===== src/rtl/trip_release_ctrl.sv =====
// Trip/release supervisor: latches a filtered trip, then re-arms only after an operator
// clear and NofClear consecutive clean trig samples. Optional macro TRIP_TIMESTAMP_EN adds trip timestamps.
module trip_release_ctrl #(
    parameter int unsigned CNT_W = 8
) (
    input  logic             clk,
    input  logic             reset,
    input  logic             trig,
    input  logic [3:0]       NofClear,
    input  logic             trip_in,
    input  logic             sigIn,
    input  logic             clr_req,
    output logic             filt_rst,
    output logic             permit_out,
    output logic             clr_ack,
    output logic             clr_nak,
    output logic [1:0]       state,
    output logic [CNT_W-1:0] trip_cnt,
    output logic [31:0]      trip_ts
);

    typedef enum logic [1:0] {
        ARMED    = 2'b00,
        TRIPPED  = 2'b01,
        CLEARING = 2'b10,
        ILLEGAL  = 2'b11
    } state_t;

    localparam logic [CNT_W-1:0] TRIP_CNT_MAX  = '1;
    localparam logic [3:0]       CLEAR_CNT_MAX = 4'hF;

    state_t      state_q;
    logic [3:0]  clear_cnt;
    logic        abort_c;
    logic        release_c;
    logic [31:0] ts_load_c;

    // The filt_rst clk is still in CLEARING; trip_in is stale then and release must wait one clk.
    assign abort_c   = (trig && sigIn) || (trip_in && !filt_rst);
    assign release_c = !filt_rst && (clear_cnt >= NofClear);
    assign state     = state_q;

`ifdef TRIP_TIMESTAMP_EN
    logic [31:0] trig_ts_cnt;

    // Free-running trig counter; wraps naturally at 2^32.
    always_ff @(posedge clk or negedge reset) begin
        if (!reset) begin
            trig_ts_cnt <= '0;
        end else if (trig) begin
            trig_ts_cnt <= trig_ts_cnt + 32'd1;
        end
    end

    assign ts_load_c = trig_ts_cnt;
`else
    assign ts_load_c = '0;
`endif

    always_ff @(posedge clk or negedge reset) begin
        if (!reset) begin
            state_q    <= TRIPPED;
            permit_out <= 1'b0;
            filt_rst   <= 1'b0;
            clr_ack    <= 1'b0;
            clr_nak    <= 1'b0;
            clear_cnt  <= '0;
            trip_cnt   <= '0;
            trip_ts    <= '0;
        end else begin
            filt_rst <= 1'b0;
            clr_ack  <= 1'b0;
            clr_nak  <= 1'b0;
            case (state_q)
                ARMED: begin
                    permit_out <= 1'b1;
                    if (trip_in) begin
                        state_q    <= TRIPPED;
                        permit_out <= 1'b0;
                        trip_ts    <= ts_load_c;
                        if (trip_cnt != TRIP_CNT_MAX) begin
                            trip_cnt <= trip_cnt + CNT_W'(1);
                        end
                    end
                end
                TRIPPED: begin
                    permit_out <= 1'b0;
                    if (clr_req) begin
                        state_q   <= CLEARING;
                        filt_rst  <= 1'b1;
                        clear_cnt <= '0;
                    end
                end
                CLEARING: begin
                    permit_out <= 1'b0;
                    if (abort_c) begin
                        state_q <= TRIPPED;
                        clr_nak <= 1'b1;
                    end else if (release_c) begin
                        state_q    <= ARMED;
                        permit_out <= 1'b1;
                        clr_ack    <= 1'b1;
                    end else if (trig && (clear_cnt != CLEAR_CNT_MAX)) begin
                        clear_cnt <= clear_cnt + 4'd1;
                    end
                end
                default: begin
                    state_q    <= TRIPPED;
                    permit_out <= 1'b0;
                end
            endcase
        end
    end

endmodule


===== config.mk =====
export PLATFORM = ihp-sg13g2
export DESIGN_NAME = trip_release_ctrl
export DESIGN_NICKNAME = d
export VERILOG_FILES = /design/src/rtl/trip_release_ctrl.sv
export SDC_FILE = /design/constraint.sdc
export NUM_CORES = 1
export LEC_CHECK = 0
export BUFFER_PORTS_ARGS = -buffer_cell sg13g2_buf_2
export CAP_MARGIN = 20
export CORE_MARGIN = 22
export CORE_UTILIZATION = 45
export DETAILED_ROUTE_END_ITERATION = 12
export PLACE_DENSITY = 0.82
export RECOVER_POWER = 25
export REMOVE_ABC_BUFFERS = 1
export SYNTH_ARGS = -nofsm -noshare
export SYNTH_HDL_FRONTEND = slang
export SYNTH_SLANG_ARGS = --single-unit
export TNS_END_PERCENT = 1

===== constraint.sdc =====
create_clock -name clk -period 2.65 [get_ports clk]
set_clock_uncertainty 0.05 [all_clocks]
set_input_delay 0.53 -clock clk [delete_from_list [all_inputs] [get_ports clk]]
set_output_delay 0.53 -clock clk [all_outputs]
set_load 0.05 [all_outputs]

# Word-level counts from Yosys, hierarchy flattened
# Cells that the tools add are included.
# W data, S select, Z words.
dict set report totals {
  ff_bits 18
  input_bits 10
  output_inout_bits 46
  word_cells 50
}
dict set report op_classes {
  n_addsub 2
  order_cmp 1
  eq_ne 10
  mux 19
  n_reduce_logical 11
}
# op n
set ops {}
lappend ops {{$mux W4} 4}
lappend ops {{$ne A2 B2 Y1 const B} 5}
lappend ops {{$add A8 B1 Y8 const B} 1}
lappend ops {{$mux W1} 8}
lappend ops {{$mux W2} 4}
lappend ops {{$ne A8 B8 Y1 const B} 1}
lappend ops {{$pmux W4 S2} 1}
lappend ops {{$pmux W2 S3} 1}
lappend ops {{$reduce_and A3 Y1} 2}
lappend ops {{$reduce_and A5 Y1} 1}
lappend ops {{$add A4 B1 Y4 const B} 1}
lappend ops {{$ge A4 B4 Y1} 1}
lappend ops {{$logic_and A1 B1 Y1} 4}
lappend ops {{$ne A4 B4 Y1 const B} 1}
lappend ops {{$ne A3 B3 Y1 const B} 1}
lappend ops {{$eq A2 B1 Y1 const B} 1}
lappend ops {{$eq A2 B2 Y1 const B} 1}
lappend ops {{$logic_not A2 Y1} 1}
lappend ops {{$pmux W1 S2} 1}
lappend ops {{$reduce_bool A2 Y1} 1}
lappend ops {{$logic_not A1 Y1} 1}
lappend ops {{$logic_or A1 B1 Y1} 1}

# Longest topological paths before layout
dict set report depth {
  word_depth 6
  ltp_mapped 7
  depth_no_buf 6
}

# Worst setup path before layout
# Ideal clock, no wire load.
dict set report synth_path {
  kind {input -> register}
  startpoint {in NofClear[2]}
  endpoint {reg clear_cnt[1]}
  setup_time_ns 0.130
  arrival_time_ns 1.139
  setup_slack_ns 1.332
  stages 6
  n_path_buf 1
  path_cell_list {inv_2 a221oi_1 a221oi_1 buf_4 nand3b_1 o21ai_1}
}
dict set report synth_via {
  elab_chain_cells 4
}
# element line
set synth_lines {}
lappend synth_lines {{start: declaration} 9} ;# input logic [3:0] NofClear,
lappend synth_lines {{$ge A4 B4 Y1} 40} ;# assign release_c = !filt_rst && (clear_cnt >= NofClear);
lappend synth_lines {{$logic_and A1 B1 Y1} 40}
lappend synth_lines {{$ne A2 B2 Y1 (no source line)} n/a}
lappend synth_lines {{$reduce_and A5 Y1 (no source line)} n/a}
lappend synth_lines {{end signal: assignment} 104} ;# clear_cnt <= clear_cnt + 4'd1;
lappend synth_lines {{end: declaration} 33} ;# logic [3:0] clear_cnt;
# Every way passes these cells.
# A chain may end at the register's enable or synchronous reset.

# Worst setup path in the final report
dict set report layout_path {
  startpoint {in NofClear[3]}
  endpoint {reg clear_cnt[2]}
}
# The elaborated chain is that of the path after synthesis.

==> metrics.yaml <==
outcome:
  status: "completed"
synth:
  synth.avg_cell_area_um2: 14.7
  syn-cell-area_um2: 1920
  ys_top_cells_by_count: "32 x buf_1, 18 x dfrbpq_1, 11 x o21ai_1"
  yosysWarnings: 1
  ys_seq_area_share_pct: 46.0
  ys.flop_type: "dfrbpq_1"
  yosysTopAreaCell: "dfrbpq_1"
  yosys.cell_count.top_type: "buf_1"
  synth.area.top_cells: "dfrbpq_1 46%, buf_1 12%, o21ai_1 5.2%, nor2_1 3.4%, a221oi_1 3.0%"
  synth_top_area_share_pct: 46.0
  ys_types: 27
  ys_ff_latch: 18
  syn_inst: 130
layout:
  drive_above_1_share_pct: 19.4
  stdcell_count: 160
  n_fill_cell: 257
  final_nets: 170
  finalCoreUtilization_pct: 51.2
  final_area_um2: 2130
  areaGrowthSynthToFinish_pct: 11.3
  regArea_um2: 882
  num_antenna_cells: 0
  multi_input_area_um2: 693
detailed_routing:
  routed_wirelength_um: 4160
  via_count: 891
  drtPass1Iterations: 4
  drc: 0
  first_iter_violations: 67
  routedWlPerCell_um: 26.0
  routed_via_density: 5.57
  ant_nets: 0
grt:
  grt_overflow: 0
  grt_max_degree: 9
  grt_pass1_vias: 868
  grt_usage_pct: 5.06
  grt_pass1_wl_um: 6420
  grt_antenna_before_repair: 0
critical_path:
  path_cells: "buf_2, nor2b_1, a221oi_1, a221oi_1, nand3b_1, o21ai_1"
  rrSetupSlack_ps: 1290
  cp_slowest_cell: "a221oi_1"
  cp-start-kind: "input port"
  cp_max_fo: 8
  rr_worst_depth: 5
  worst_ep_required_time_ps: 2670
  criticalPathCategory: "input port to register"
  crit_top_cell: "a221oi_1"
  startpoint: "NofClear[3]"
  crit_path_end: "clear_cnt[2]$_DFFE_PN0P_"
  timing.rr.end: "clear_cnt[2]$_DFFE_PN0P_"
  cp.arrival_ps: 1500
  slowest_delay_ps: 460
  cp-end-kind: "register"
  r2r_start: "clear_cnt[3]$_DFFE_PN0P_"
sta:
  slew_headroom_pct: 80.5
  min_period_over_period_pct: 55.9
  setup_viol: 0
  rsz0062_at_grt: "no"
  finalHoldViolations: 0
  tightest_slew_ps: 490
  maxSlewViolCount: 0
  min_period_ps: 1480
  drv_fanout: 0
  fin_setup_tns_ps: 0
  fmax_ghz: 0.675
power_and_ir_drop:
  netSwitchingFraction_pct: 36.0
  pwr-share-seq_pct: 56.7
  combPwrFrac_pct: 32.4
  p_switching_w: 0.000318
  internal_power_w: 0.000564
  vdd_drop_max_mv: 0.685
  leakagePower_nw: 132
  p_per_area_nw_per_um2: 414
  power.share.clock_pct: 10.9
  total_power_w: 0.000882
cts:
  cts_tree: "done"
  clockBufferDepth: 2
  clk_latency_ps: 180
  cts_setup_buffers: 0
  ctsResizeCount: 0
  cts-root-buf: "buf_2"
  clk_pin_slew_worst_paths_ps: 60
  postCtsHoldBufs: 0
  cts_made_buffers: 5
  htree_levels: 2
  clock-sinks: 18
die:
  io_pins: 56
  initial_utilization_pct: 46.0
  core-area_um2: 4160
  dieArea_um2: 11900
  rows: 17
  die_w_um: 109
  die_h_um: 109
  taps: 0
job:
  maxCapViolCount: 0
placement:
  dpl_cell_area_um2: 2080
  place_hpwl_um: 3480
  gp_congestion: 0.557
  placedCellCount: 153
  io_buffers: 23
worst_hold_path:
  hold_class: "register to register"
-- worst max-delay path: cells and delay by family --
family	cells	cell delay [ps]
simple gates	2	280
buf+inv	1	70
compound gates	3	620
-- metrics by stage --
stage / setup WS, ps / hold slack (ps)
4_1_cts: 1200 / 266
6_report: 1170 / 265
3_5_place_dp: 994 / 250
5_1_grt: 1120 / 288
2_1_floorplan: 1260 / 238
3_3_place_gp: 1120 / 230
-- state kept, by name, summed over array words and instances (netlist names) --
| signal | flops |
|---|---|
| permit_out | 1 |
| clr_nak | 1 |
| trip_cnt | 8 |
| clr_ack | 1 |
| clear_cnt | 4 |
| filt_rst | 1 |
| state | 2 |
-- cells in the final DEF, fill, tap and decap left out --
cell type and instances:
tielo 32, buf_2 26, dfrbpq_1 18, o21ai_1 11, nor2_1 9, inv_1 7, nand2b_1 5, and2_1 5
a21oi_1 5, nand4_1 5, nand2_1 5, buf_1 5, a221oi_1 4, nor3_1 4, nand3b_1 3, xnor2_1 3
inv_2 2, nor2b_1 2, nand3_1 2, nand2_2 1, a22oi_1 1, nand2b_2 1, xor2_1 1, and4_1 1
or2_2 1, a21o_1 1
-- power groups by stage --
stage | sequential [W] | combinational, W | clock (W)
global placement | 0.000501 | 0.000278 | 0
detailed placement | 0.000505 | 0.000285 | 0
floorplan | 0.000579 | 0.000125 | 0
global route | 0.000508 | 0.000305 | 0.000111
CTS | 0.000500 | 0.000285 | 0.0000984
finish | 0.000500 | 0.000285 | 0.0000962
-- area by class of cell --
type / count / area share (%)
clock inverters: 2 / 0.511
multi-input cells: 70 / 32.5
inverters: 7 / 1.96
tie cells: 32 / 10.9
repair buffers: 26 / 10.6
clock buffers: 5 / 2.13
flip-flops and latches: 18 / 41.4
-- cell families after synthesis --
family,after synthesis,synth area share [%]
other,1,0.379
AO/OA/AOI/OAI,22,11.8
XOR/XNOR,4,3.03
flip-flops,18,46.0
AND/OR/NAND/NOR,44,21.3
buffers and inverters,41,17.4
-- per-layer routing --
layer   part of all wire (%)  wire [um]  global-route usage [%]
Metal2                    51       2120                    13.3
Metal3                    45       1870                    7.64
Metal4                   3.9        162                       0
Metal5                     0          0                       0
-- how the worst min path moves through the flow --
stage                                         from  slack, ps                  endpoint  cells after the start
after detailed placement   trip_cnt[2]$_DFFE_PN0P_        250   trip_cnt[2]$_DFFE_PN0P_                      1
after global routing       trip_cnt[7]$_DFFE_PN0P_        290   trip_cnt[7]$_DFFE_PN0P_                      1
after CTS                  trip_cnt[2]$_DFFE_PN0P_        270   trip_cnt[2]$_DFFE_PN0P_                      1
final                      trip_cnt[7]$_DFFE_PN0P_        260   trip_cnt[7]$_DFFE_PN0P_                      1
after global placement     trip_cnt[3]$_DFFE_PN0P_        230   trip_cnt[3]$_DFFE_PN0P_                      1
after floorplan           clear_cnt[3]$_DFFE_PN0P_        240  clear_cnt[3]$_DFFE_PN0P_                      2
(Power assumes the default switching activity.)
